**config.mk**
```make
export PLATFORM = ihp-sg13g2
export DESIGN_NAME = vga_timing_gen
export DESIGN_NICKNAME = d
export VERILOG_FILES = /design/src/rtl/vga_timing_gen.sv
export SDC_FILE = /design/constraint.sdc
export NUM_CORES = 1
export LEC_CHECK = 0
export BUFFER_PORTS_ARGS = -buffer_cell sg13g2_buf_2
export CAP_MARGIN = 30
export CORE_MARGIN = 24
export CORE_UTILIZATION = 30
export DETAILED_ROUTE_END_ITERATION = 8
export SYNTH_ARGS = -nofsm -noshare
export SYNTH_HDL_FRONTEND = slang
export SYNTH_SLANG_ARGS = --single-unit
```
**constraint.sdc**
```tcl
create_clock -name clk -period 1.5 [get_ports clk]
set_clock_uncertainty 0.15 [all_clocks]
set_input_delay 0.15 -clock clk [delete_from_list [all_inputs] [get_ports clk]]
set_output_delay 0.15 -clock clk [all_outputs]
set_load 0.05 [all_outputs]
```
**src/rtl/vga_timing_gen.sv**
```systemverilog
// vga_timing_gen: raster counter with registered coordinate and sync/visible decode.
// Flags are decoded from the next counter value so they line up with x/y in the same cycle.
module vga_timing_gen #(
    parameter int unsigned H_VISIBLE = 640,
    parameter int unsigned H_FRONT   = 16,
    parameter int unsigned H_SYNC    = 96,
    parameter int unsigned H_BACK    = 48,
    parameter int unsigned V_VISIBLE = 480,
    parameter int unsigned V_FRONT   = 10,
    parameter int unsigned V_SYNC    = 2,
    parameter int unsigned V_BACK    = 33,
    parameter bit          H_POL     = 1'b0,
    parameter bit          V_POL     = 1'b0
) (
    input  logic       clk,
    input  logic       rst,
    input  logic       en,
    output logic [9:0] x,
    output logic [9:0] y,
    output logic       h_sync,
    output logic       v_sync,
    output logic       frame_active,
    output logic       line_end,
    output logic       frame_end
);

    localparam int unsigned CW      = 10;
    localparam int unsigned EW      = CW + 1;
    localparam int unsigned H_TOTAL = H_VISIBLE + H_FRONT + H_SYNC + H_BACK;
    localparam int unsigned V_TOTAL = V_VISIBLE + V_FRONT + V_SYNC + V_BACK;

    // Last counter values before wrap.
    localparam logic [CW-1:0] H_LAST = CW'(H_TOTAL - 1);
    localparam logic [CW-1:0] V_LAST = CW'(V_TOTAL - 1);

    // Decode boundaries are one bit wider so an end value of 1024 stays representable.
    localparam logic [EW-1:0] H_VIS_END  = EW'(H_VISIBLE);
    localparam logic [EW-1:0] H_SYNC_BEG = EW'(H_VISIBLE + H_FRONT);
    localparam logic [EW-1:0] H_SYNC_END = EW'(H_VISIBLE + H_FRONT + H_SYNC);
    localparam logic [EW-1:0] V_VIS_END  = EW'(V_VISIBLE);
    localparam logic [EW-1:0] V_SYNC_BEG = EW'(V_VISIBLE + V_FRONT);
    localparam logic [EW-1:0] V_SYNC_END = EW'(V_VISIBLE + V_FRONT + V_SYNC);

    logic [CW-1:0] x_q, x_d;
    logic [CW-1:0] y_q, y_d;
    logic          h_sync_q, h_sync_d;
    logic          v_sync_q, v_sync_d;
    logic          frame_active_q, frame_active_d;
    logic          line_end_q, line_end_d;
    logic          frame_end_q, frame_end_d;

    logic [EW-1:0] x_ext;
    logic [EW-1:0] y_ext;
    logic          h_act;
    logic          v_act;

    // Next position and the flags that belong to it; everything holds while en is low.
    always_comb begin
        x_d            = x_q;
        y_d            = y_q;
        h_sync_d       = h_sync_q;
        v_sync_d       = v_sync_q;
        frame_active_d = frame_active_q;
        line_end_d     = line_end_q;
        frame_end_d    = frame_end_q;
        x_ext          = '0;
        y_ext          = '0;
        h_act          = 1'b0;
        v_act          = 1'b0;

        if (en) begin
            if (x_q == H_LAST) begin
                x_d = '0;
                if (y_q == V_LAST) begin
                    y_d = '0;
                end else begin
                    y_d = y_q + CW'(1);
                end
            end else begin
                x_d = x_q + CW'(1);
            end

            x_ext          = {1'b0, x_d};
            y_ext          = {1'b0, y_d};
            h_act          = (x_ext >= H_SYNC_BEG) && (x_ext < H_SYNC_END);
            v_act          = (y_ext >= V_SYNC_BEG) && (y_ext < V_SYNC_END);
            frame_active_d = (x_ext < H_VIS_END) && (y_ext < V_VIS_END);
            h_sync_d       = h_act ? H_POL : ~H_POL;
            v_sync_d       = v_act ? V_POL : ~V_POL;
            line_end_d     = (x_d == H_LAST);
            frame_end_d    = (x_d == H_LAST) && (y_d == V_LAST);
        end
    end

    // State register with synchronous reset to the top-left pixel.
    always_ff @(posedge clk) begin
        if (rst) begin
            x_q            <= '0;
            y_q            <= '0;
            h_sync_q       <= ~H_POL;
            v_sync_q       <= ~V_POL;
            frame_active_q <= 1'b1;
            line_end_q     <= 1'b0;
            frame_end_q    <= 1'b0;
        end else begin
            x_q            <= x_d;
            y_q            <= y_d;
            h_sync_q       <= h_sync_d;
            v_sync_q       <= v_sync_d;
            frame_active_q <= frame_active_d;
            line_end_q     <= line_end_d;
            frame_end_q    <= frame_end_d;
        end
    end

    assign x            = x_q;
    assign y            = y_q;
    assign h_sync       = h_sync_q;
    assign v_sync       = v_sync_q;
    assign frame_active = frame_active_q;
    assign line_end     = line_end_q;
    assign frame_end    = frame_end_q;

endmodule
```
== Word-level counts from Yosys, hierarchy flattened ==
Cells that the tools add are included.
Cells by class
  shift-type cells: 0
  bitwise logic cells: 0
  reduce and logical (&&, ||, !) cells: 4
  multiplexer cells: 7
  equal/unequal tests: 4
  $lt $le $gt $ge: 6
  multiply operators: 0
  add/sub/neg operators: 2
  div/mod/pow operators: 0
Operators with widths (number)
  $mux W10: 5
  $eq A10 B10 Y1 const B: 4
  $add A10 B1 Y10 const B: 2
  $lt A10 B10 Y1 const B: 2
  $lt A10 B9 Y1 const B: 2
  $ge A10 B10 Y1 const B: 1
  $ge A10 B9 Y1 const B: 1
  $logic_and A1 B1 Y1: 4
  $mux W1: 2
Storage, ports and cells
  memories: 0
  ROM bits: 0
  input port bits: 3
  output and inout bits: 25
  bits in latches: 0
  RAM bits: 0
  word-level logic and storage cells: 30
  register bits: 25

== Depth between registers and ports, before layout ==
Gate-level depths: netlist of the first run.
  depth in word-level cells: 7
  depth in mapped cells: 8
  depth with buffers taken out: 6

== Worst setup path before layout of the first run ==
No wires, ideal clock.
  path kind: register -> register
  start: register x_q[4] (netlist: x[4])
  end: register y_q[4] (netlist: y[4])
  slack: -0.028 ns
  setup time: 0.123 ns
  data arrival time: 1.255 ns
  stages on the path, launching flop included: 9
  cell sequence: dfrbpq_1 > buf_8 > nand4_1 > nor2_2 > and2_1 > buf_8 > nand3_1 > xor2_1 > nor2_1
On the way
  word-level cells in the longest chain between the ends: 3
RTL lines
  start, declared: line 44  | logic [CW-1:0] x_q, x_d;
  start signal, assigned: line 98  | x_q <= '0;
  start signal, assigned: line 106  | x_q <= x_d;
  $eq A10 B10 Y1: line 72  | if (x_q == H_LAST) begin
  $mux W10: line 72
  $mux W10: line 71  | if (en) begin
  end signal, assigned: line 107  | y_q <= y_d;
  end, declared: line 45  | logic [CW-1:0] y_q, y_d;
Every way passes these cells. The select of a mux whose other input is x is not followed.
A chain may end at the register's enable or synchronous reset.

== Worst setup path after layout of the first run ==
  start: register y_q[0] (netlist: y[0])
  end: register v_sync_q (netlist: v_sync)
On the way
  word-level cells in the longest chain between the ends: 7
  elaborated cells between the ends (all ways): 9
  those cells by class: add/sub (1); order compare (2); eq/ne (1); mux (4); reduce/logical (1)
RTL lines
  $add A10 B1 Y10 / $eq A10 B10 Y1 (equally long branches): line 77, 74
  $mux W10: line 74  | if (y_q == V_LAST) begin
  $mux W10 (*): line 72
  $mux W10 (*): line 71
  $ge A10 B9 Y1 / $lt A10 B9 Y1 (equally long branches): line 86  | v_act = (y_ext >= V_SYNC_BEG) && (y_ext < V_SYNC_END);
  $logic_and A1 B1 Y1 (*): line 86
  $mux W1 (*): line 89  | v_sync_d = v_act ? V_POL : ~V_POL;
  end signal, assigned: line 101  | v_sync_q <= ~V_POL;
  end signal, assigned: line 109  | v_sync_q <= v_sync_d;
  end, declared: line 47  | logic v_sync_q, v_sync_d;
Every way passes the cells marked *; elsewhere a longest branch is shown, timed or not. The select of a mux whose other input is x is not followed.

==> impl_metrics.ini, run 1 <==
[setup_path]
cp_cell_sequence = and2_2, nand4_1, nor4_2, xnor2_1, buf_1, and2_1, a21oi_1
crit_family = simple AND/OR/NAND/NOR gates
crit_fanout = 5
max_stage_delay_ns = 0.23
worst_setup_path_end_kind = flip-flop
critical_path_buf_inv_count = 1
cp_slowest_cell = dfrbpq_1
r2r_cells = 7
cp.required_ns = 1.43
r2r_start = y[0]$_SDFFE_PP0P_
crit_type = flip-flop to flip-flop
timing.rr.end = v_sync$_SDFFE_PP1P_
arrival_ns = 1.33
r2r_slack_ns = 0.10
start_kind = flip-flop

[logic_synthesis]
syn_inst = 185
yosys_warnings = 1
avgSynthCellArea_um2 = 15.1
syn_area_mm2 = 0.00280
synth_cell_types = 32
synth.top_cell.area_share_pct = 43.7
synth_top_area_cell = dfrbpq_1
synth_area_leaders = dfrbpq_1 (44%), nor2_1 (5.4%), nand3_1 (5.2%)
synth_ff_type = dfrbpq_1
yosysMostFrequentCell = dfrbpq_1
yosys-top-cells-count = dfrbpq_1 (25), nor2_1 (21), nand3_1 (16), nand2_1 (12)
synth-seq-cells = 25
synth-seq-area-share_pct = 43.7

[global_routing]
grt.total_usage_pct = 3.88
grt_pass1_vias = 1539
grt_max_degree = 9
antenna_found_initial = 0
grt-ovfl-total = 0
grt_pass1_wl_um = 9340

[detailed_routing]
routed_wl_um = 5960
drt_iter0_drc = 134
top_layer = Metal4
wl_metal4_um = 138
wl_per_cell_um = 22.7
wl_metal3_um = 2620
vias_per_cell = 5.68
vias = 1494
postRouteAntennaNets = 0
dr.pass1.iters = 4
wl_metal2_um = 3200
post-route-drc-count = 0

[timing]
clock.fmax_ghz = 0.715
fin_ws_ns = 0.101
final-max-slew-violation-count = 0
fin_setup_tns_ns = 0
relSlewSlack_pct = 92.0
timing.final.crit_period_ns = 1.40
tightestPinTransition_ns = 0.200
drv_fanout = 0
setup_viol = 0
min_period_over_period_pct = 93.3
finalHoldViolCount = 0

[clocking]
cts-root-buf = buf_4
clock_sinks = 25
cts_buffer_depth = 2
clk_pin_slew_worst_paths_ns = 0.06
cts_inserted_buffers = 5
htreeDepth = 2
tritoncts = built
clk_latency_ns = 0.20

[finish]
finalInstanceArea_mm2 = 0.00343
layout-drive-gt1-share_pct = 16.7
syn2layout_area_growth_pct = 22.3
antenna_cells = 0
final_core_utilization_pct = 39.2
nets = 265

[placement]
pre_cts_ws_ns = 0.0714
place_area_mm2 = 0.00330
io_buffers = 27
gp_congestion = 0.500
post-dp-hpwl_um = 4770

[worst_hold_path]
hp-class = input port to flip-flop
hold_depth = 3
worstHoldStart = en
min_to = line_end$_SDFFE_PP0P_

[outcome]
outcome = finished clean

[power]
p_leak_nw = 337
power_density_mw_per_mm2 = 368
ir_worst_vdd_uv = 2360

[floorplanning]
dieArea_mm2 = 0.0209
tap_cells = 0
fp-row-count = 24
core_mm2 = 0.00875
die_y_um = 145
initial_core_util_pct = 32.0
dieWidth_um = 145
io_pins = 28

[flow_run]
cap_violations = 0
-- kinds of logic (layout without fill, tap and decap cells) --
group                     after synthesis  in the layout  share of synthesized area, %
and+or+nand+nor                       102            102                          33.5
DFF                                    25             25                          43.7
AOI/OAI and AO/OA                      21             21                          7.38
buffers and inverters                  18             72                          5.51
xor gates and xnor gates               16             16                          8.29
muxes                                   2              2                          1.36
other                                   1             25                         0.259
-- worst reg2reg max path: cells and delay by family (launching register included) --
family                 cells  stage delay, ns
AND/OR/NAND/NOR            4            0.59
AO/OA/AOI/OAI              1            0.06
flip-flops                 1            0.23
XOR/XNOR                   1            0.14
buffers and inverters      1            0.09
-- cells in the final DEF (no fill, tap or decap), drive strengths merged, types with 2 or more instances in the layout --
cell,instances
buf,58
tiehi,25
dfrbpq,25
nor2,23
nand3,16
inv,13
nand2,13
nand4,10
nor3,10
xor2,9
a21oi,9
and2,9
o21ai,7
xnor2,7
nor4,6
nor2b,3
a22oi,3
or2,3
nand2b,3
a221oi,2
and3,2
and4,2
mux2,2
-- state kept, by name (all words and copies together), names as in the netlist --
signal and cells:
frame_active 1, frame_end 1, h_sync 1, line_end 1, v_sync 1, x 10
y 10
-- how the worst max path moves through the flow --
stage / end / start / slack [ns] / depth (start not counted)
floorplan: frame_active$_SDFFE_PP1P_ / x[0]$_SDFFE_PP0P_ / 0.001 / 7
global placement: v_sync$_SDFFE_PP1P_ / x[3]$_SDFFE_PP0P_ / 0.08 / 6
detailed placement: y[9]$_SDFFE_PP0P_ / y[3]$_SDFFE_PP0P_ / 0.07 / 6
CTS: y[9]$_SDFFE_PP0P_ / y[0]$_SDFFE_PP0P_ / 0.05 / 6
global route: v_sync$_SDFFE_PP1P_ / x[6]$_SDFFE_PP0P_ / -0.00003 / 7
finish: v_sync$_SDFFE_PP1P_ / y[0]$_SDFFE_PP0P_ / 0.10 / 7
-- layout make-up --
type	instances	area [µm²]
fill	592	5330
multi-input combinational	141	1420
sequential	25	1230
timing repair buffer	54	452
tie	25	181
clock buffer	5	72.6
inverter	10	54.4
clock inverter	3	16.3
-- power breakdown --
part / total (mW) / switching, mW / internal, mW
clock network: 0.293 / 0.163 / 0.130
registers: 0.903 / 0.00521 / 0.898
logic: 0.0653 / 0.0463 / 0.0190
total: 1.26 / 0.214 / 1.05
-- repair_timing --
action	CTS	global route
gates resized for setup	0	5
endpoints found under the setup margin	0	5
endpoints found under the hold margin	1	0
hold buffers	1	0
setup buffers	0	2
-- per-stage QoR --
step                      hold WS (ns)  std cells  total power, mW
after floorplan                  0.210        209            0.959
after global placement           0.136        252            0.978
after detailed placement         0.158        252            0.979
after CTS                       0.0466        261             1.27
after global routing            0.0782        263             1.31
final                           0.0490        263             1.26
-- metal layers --
layer / vias up / global-route usage [%]
Metal4: 0 / 0
Metal2: 666 / 9.97
Metal3: 30 / 6.00
Metal5: - / 0
Metal1: 798 / -
Power figures use the tool's default switching activity.
==> run 2, diff against run 1 <==
REMOVE_ABC_BUFFERS = 1   (was default)
==> run 2 against run 1 <==
Routed wire length shrank 0.76%; final area shrank 1.1%; sequential cell count is the same; via count grew 0.80%; clock power shrank 5%; worst hold slack gained 0.014 ns; combinational power shrank 4.4%; sequential share of layout area grew 0.24 points; sequential power is essentially flat; maximum frequency shrank 0.45%; power shrank 1.3%.
==> impl_metrics.ini, run 2 (same netlist as run 1, synthesis figures left out) <==
[timing]
setup_viol = 0
final-max-slew-violation-count = 0
relSlewSlack_pct = 92.1
rsz0062_at_grt = false
clock.fmax_ghz = 0.711
finalHoldViolCount = 0
tightestPinTransition_ns = 0.198
drv_fanout = 0
timing.final.crit_period_ns = 1.41
min_period_over_period_pct = 93.7
fin_setup_tns_ns = 0

[clocking]
cts-root-buf = buf_4
tritoncts = built
cts_buffer_depth = 2
cts_inserted_buffers = 5
clk_pin_slew_worst_paths_ns = 0.05
cts-hold-fix-buffers = 0
clk_latency_ns = 0.19
clock_sinks = 25
htreeDepth = 2

[power]
p_int_mw = 1.04
switching_share_pct = 16.1
power_density_mw_per_mm2 = 367
clock_power_share_pct = 22.4
ir_worst_vdd_uv = 3450
p_leak_nw = 338
switchingPower_uw = 200
p_comb_share_pct = 5.0
seq_power_share_pct = 72.6

[detailed_routing]
postRouteAntennaNets = 0
vias_per_cell = 5.79
routed_wl_um = 5920
wl_per_cell_um = 22.8
dr.pass1.iters = 4
post-route-drc-count = 0
drt_iter0_drc = 82
vias = 1506

[setup_path]
cp.required_ns = 1.43
crit_fanout = 5
r2r_cells = 6
arrival_ns = 1.34
cp_slowest_cell = or4_1
r2r_slack_ns = 0.09
cp_cell_sequence = and2_1, nand4_1, or4_1, nor3_1, xnor2_1, nor2_1
critical_path_buf_inv_count = 0
crit_type = flip-flop to flip-flop
max_stage_delay_ns = 0.26
worst_setup_path_end_kind = flip-flop
worstSetupEndpoint = y[8]$_SDFFE_PP0P_
r2r_start = y[2]$_SDFFE_PP0P_
path_depth = 6
timing.rr.end = y[8]$_SDFFE_PP0P_
startpoint = y[2]$_SDFFE_PP0P_
crit_family = simple AND/OR/NAND/NOR gates
start_kind = flip-flop

[floorplanning]
die_y_um = 145
fp-row-count = 24
io_pins = 28
dieWidth_um = 145
tap_cells = 0
dieArea_mm2 = 0.0209
core_mm2 = 0.00875
initial_core_util_pct = 32.0

[placement]
gp_congestion = 0.493
post-dp-hpwl_um = 4760
io_buffers = 27

[global_routing]
antenna_found_initial = 0
grt-ovfl-total = 0
grt_pass1_wl_um = 9500
grt_pass1_vias = 1540
grt_max_degree = 9
grt.total_usage_pct = 3.90

[worst_hold_path]
hold_depth = 3
hp-class = input port to flip-flop

[finish]
mostFrequentLayoutCell = buf_2
seqCellArea_mm2 = 0.00122
final_core_utilization_pct = 38.7
layout-drive-gt1-share_pct = 15.4
fillers = 596
nets = 262
layout_common_cells = buf_2 (30), dfrbpq_1 (25), tiehi (25), nor2_1 (21), buf_1 (21)
antenna_cells = 0
syn2layout_area_growth_pct = 21.0
multi_input_area_mm2 = 0.00142

[outcome]
outcome = finished clean

[flow_run]
cap_violations = 0
-- run 2: cell types whose count changed in the layout (fill, tap and decap cells not counted), sizes merged --
cell         delta
buf             -2
dlygate4sd3     -1
-- run 2: per-layer routing --
layer	track usage [%]	up-vias	wire (µm)
Metal4	0.0858	0	246
Metal5	0	-	0
Metal3	6.97	49	2900
Metal2	8.73	674	2770
Metal1	-	783	-
-- run 2: power groups by stage --
stage	clock (mW)	sequential, mW	combinational [mW]
after detailed placement	0	0.916	0.0627
after global routing	0.322	0.903	0.0695
final	0.279	0.904	0.0624
after global placement	0	0.916	0.0625
after CTS	0.291	0.903	0.0628
after floorplan	0	0.930	0.0210
-- run 2: worst register-to-register path: stages, from the launching register on --
cell      delay, ns
dfrbpq_1       0.24
and2_1         0.16
nand4_1        0.21
or4_1          0.26
nor3_1         0.12
xnor2_1        0.12
nor2_1         0.04
-- run 2: layout make-up --
type / instances / share of cell area (%)
Tie cell: 25 / 5.35
Clock buffer: 5 / 2.14
Timing Repair Buffer: 51 / 12.5
Clock inverter: 3 / 0.482
Sequential cell: 25 / 36.1
Inverter: 10 / 1.61
Multi-Input combinational cell: 141 / 41.8
-- run 2: stage by stage --
stage / worst slack (ns) / instance area (µm²) / cells / hold WS, ns / total power, mW
5_1_grt: 0.00387 / 3390 / 260 / 0.0682 / 1.29
4_1_cts: 0.0815 / 3380 / 259 / 0.0619 / 1.26
3_3_place_gp: 0.116 / 3290 / 251 / 0.145 / 0.979
3_5_place_dp: 0.111 / 3290 / 251 / 0.151 / 0.979
2_1_floorplan: -0.105 / 2880 / 201 / 0.0527 / 0.951
6_report: 0.0945 / 3390 / 260 / 0.0632 / 1.25
-- run 2: how the worst min path moves through the flow --
stage	startpoint	end	slack (ns)
floorplan	rst	line_end$_SDFFE_PP0P_	0.05
global placement	frame_end$_SDFFE_PP0P_	frame_end$_SDFFE_PP0P_	0.15
detailed placement	line_end$_SDFFE_PP0P_	line_end$_SDFFE_PP0P_	0.15
CTS	en	h_sync$_SDFFE_PP1P_	0.06
global route	en	v_sync$_SDFFE_PP1P_	0.07
finish	en	h_sync$_SDFFE_PP1P_	0.06
-- run 2: what timing repair did --
action | in CTS | in global routing
setup buffers | 0 | 1
resized for setup | 0 | 1
setup endpoints to repair | 0 | 5
==> run 3, diff against run 2 <==
clock period = 1.3 ns   (was 1.5 ns; I/O delays follow)
==> run 3 against run 2 <==
The run now ends with setup timing unresolved; routed wire length is 9.1% higher; setup slack got worse by 0.12 ns; sequential cell count unchanged; die area is the same; largest power group unchanged.
==> impl_metrics.ini, run 3 (same netlist as run 1, synthesis figures left out) <==
[finish]
layout-drive-gt1-share_pct = 21.5
finalInstanceArea_mm2 = 0.00376
syn2layout_area_growth_pct = 34.4
nets = 300
multi_input_area_mm2 = 0.00147
layout_common_cells = buf_1 (52), buf_2 (33), tiehi (25), nor2_1 (19), dfrbpq_1 (19)
antenna_cells = 0
mostFrequentLayoutCell = buf_1
seqCellArea_mm2 = 0.00124
fillers = 574
layoutNonFillerInstCount = 298
final_core_utilization_pct = 43.0

[clocking]
htreeDepth = 2
cts_inserted_buffers = 5
cts_buffer_depth = 2
clock_sinks = 25
cts-root-buf = buf_4
tritoncts = built
clk_latency_ns = 0.20
clk_pin_slew_worst_paths_ns = 0.05

[setup_path]
max_stage_delay_ns = 0.22
crit_family = simple AND/OR/NAND/NOR gates
r2r_cells = 6
cp_slowest_cell = and4_2
crit_fanout = 5
worstSetupEndpoint = y[9]$_SDFFE_PP0P_
r2r_start = x[3]$_SDFFE_PP0P_
critical_path_buf_inv_count = 0
cp_cell_sequence = and4_2, nand2_2, nor4_2, xnor2_1, a22oi_1, and2_1
cp.required_ns = 1.23
arrival_ns = 1.25
startpoint = x[3]$_SDFFE_PP0P_
timing.rr.end = y[9]$_SDFFE_PP0P_
worst_setup_path_end_kind = flip-flop
crit_type = flip-flop to flip-flop
r2r_slack_ns = -0.02
start_kind = flip-flop
path_depth = 6

[outcome]
outcome = complete, but fails checks
violations = setup timing

[timing]
tightestPinTransition_ns = 0.241
timing.final.crit_period_ns = 1.32
min_period_over_period_pct = 102
clock.fmax_ghz = 0.757
fin_hold_ws_ns = 0.0149
final-max-slew-violation-count = 0
fin_ws_ns = -0.0212
finalHoldViolCount = 0
rsz0062_at_grt = true
drv_fanout = 0
relSlewSlack_pct = 90.4
setup_viol = 3

[placement]
io_buffers = 27
pre_cts_ws_ns = -0.0370
post-dp-hpwl_um = 4980
dp_cells = 277
place_area_mm2 = 0.00349
gp_congestion = 0.492

[detailed_routing]
vias_per_cell = 5.46
routed_wl_um = 6450
postRouteAntennaNets = 0
dr.pass1.iters = 4
drt_iter0_drc = 128
wl_per_cell_um = 21.6
post-route-drc-count = 0
vias = 1627

[global_routing]
antenna_found_initial = 0
grt_pass1_wl_um = 9990
grt_pass1_vias = 1632
grt-ovfl-total = 0
grt_max_degree = 9
grt.total_usage_pct = 4.13

[flow_run]
cap_violations = 0

[power]
power_density_mw_per_mm2 = 385
ir_worst_vdd_uv = 5760
switching_share_pct = 16.5
p_int_mw = 1.21
seq_power_share_pct = 71.8
p_comb_share_pct = 5.6
clock_power_share_pct = 22.6
p_leak_nw = 322
switchingPower_uw = 239

[floorplanning]
die_y_um = 145
dieWidth_um = 145
fp-row-count = 24
tap_cells = 0
core_mm2 = 0.00875
io_pins = 28
initial_core_util_pct = 32.0
dieArea_mm2 = 0.0209

[worst_hold_path]
hold_depth = 3
hp-class = input port to flip-flop
-- run 3: cell count changes in the layout (fill, tap and decap cells not counted), sizes merged --
cell / before / now
buf: 56 / 93
dlygate4sd3: 0 / 1
-- run 3: tightest hold or removal path, delay by kind of cell --
family	cells	cell delay, ns
buf+inv	1	0.09
compound gates	1	0.06
simple gates	1	0.04
-- run 3: layout make-up --
cell class / count / area share (%)
flip-flops and latches: 25 / 32.8
clock buffers: 5 / 1.93
multi-input cells: 141 / 38.9
clock inverters: 3 / 0.434
tie cells: 25 / 4.82
inverters: 10 / 1.49
repair buffers: 89 / 19.6
-- run 3: timing repair --
item,CTS,global route
hold endpoints to repair,2,0
setup buffers,3,9
hold buffers,1,0
pin swaps,7,17
resized for setup,5,17
endpoints found under the setup margin,8,17
-- run 3: how the worst min path moves through the flow --
stage                                       from                      to  slack (ns)
final                                         en   line_end$_SDFFE_PP0P_        0.01
after global routing                          en   line_end$_SDFFE_PP0P_        0.02
after CTS                                     en   line_end$_SDFFE_PP0P_       0.004
after detailed placement   line_end$_SDFFE_PP0P_   line_end$_SDFFE_PP0P_        0.16
after global placement    frame_end$_SDFFE_PP0P_  frame_end$_SDFFE_PP0P_        0.14
after floorplan                              rst   line_end$_SDFFE_PP0P_        0.03
-- run 3: power groups by stage --
stage / Combinational (mW) / Sequential, mW / Clock [mW]
CTS: 0.0811 / 1.04 / 0.341
detailed placement: 0.0789 / 1.05 / 0
global placement: 0.0780 / 1.05 / 0
global route: 0.0907 / 1.04 / 0.369
finish: 0.0806 / 1.04 / 0.328
floorplan: 0.0242 / 1.07 / 0
-- run 3: metrics by stage --
stage	total power [mW]	TNS [ns]
floorplan	1.10	-3.46
detailed placement	1.13	-0.121
finish	1.45	-0.0442
global placement	1.13	0
CTS	1.46	-0.00524
global route	1.50	-0.623
-- run 3: layer usage --
layer   vias up  wire [µm]  part of all wire (%)  global-route usage [%]
Metal1      867          -                     -                       -
Metal2      712       3210                    50                    9.61
Metal3       46       2960                    46                    7.15
Metal4        2        265                   4.1                       0
Metal5        -         21                  0.33                       0
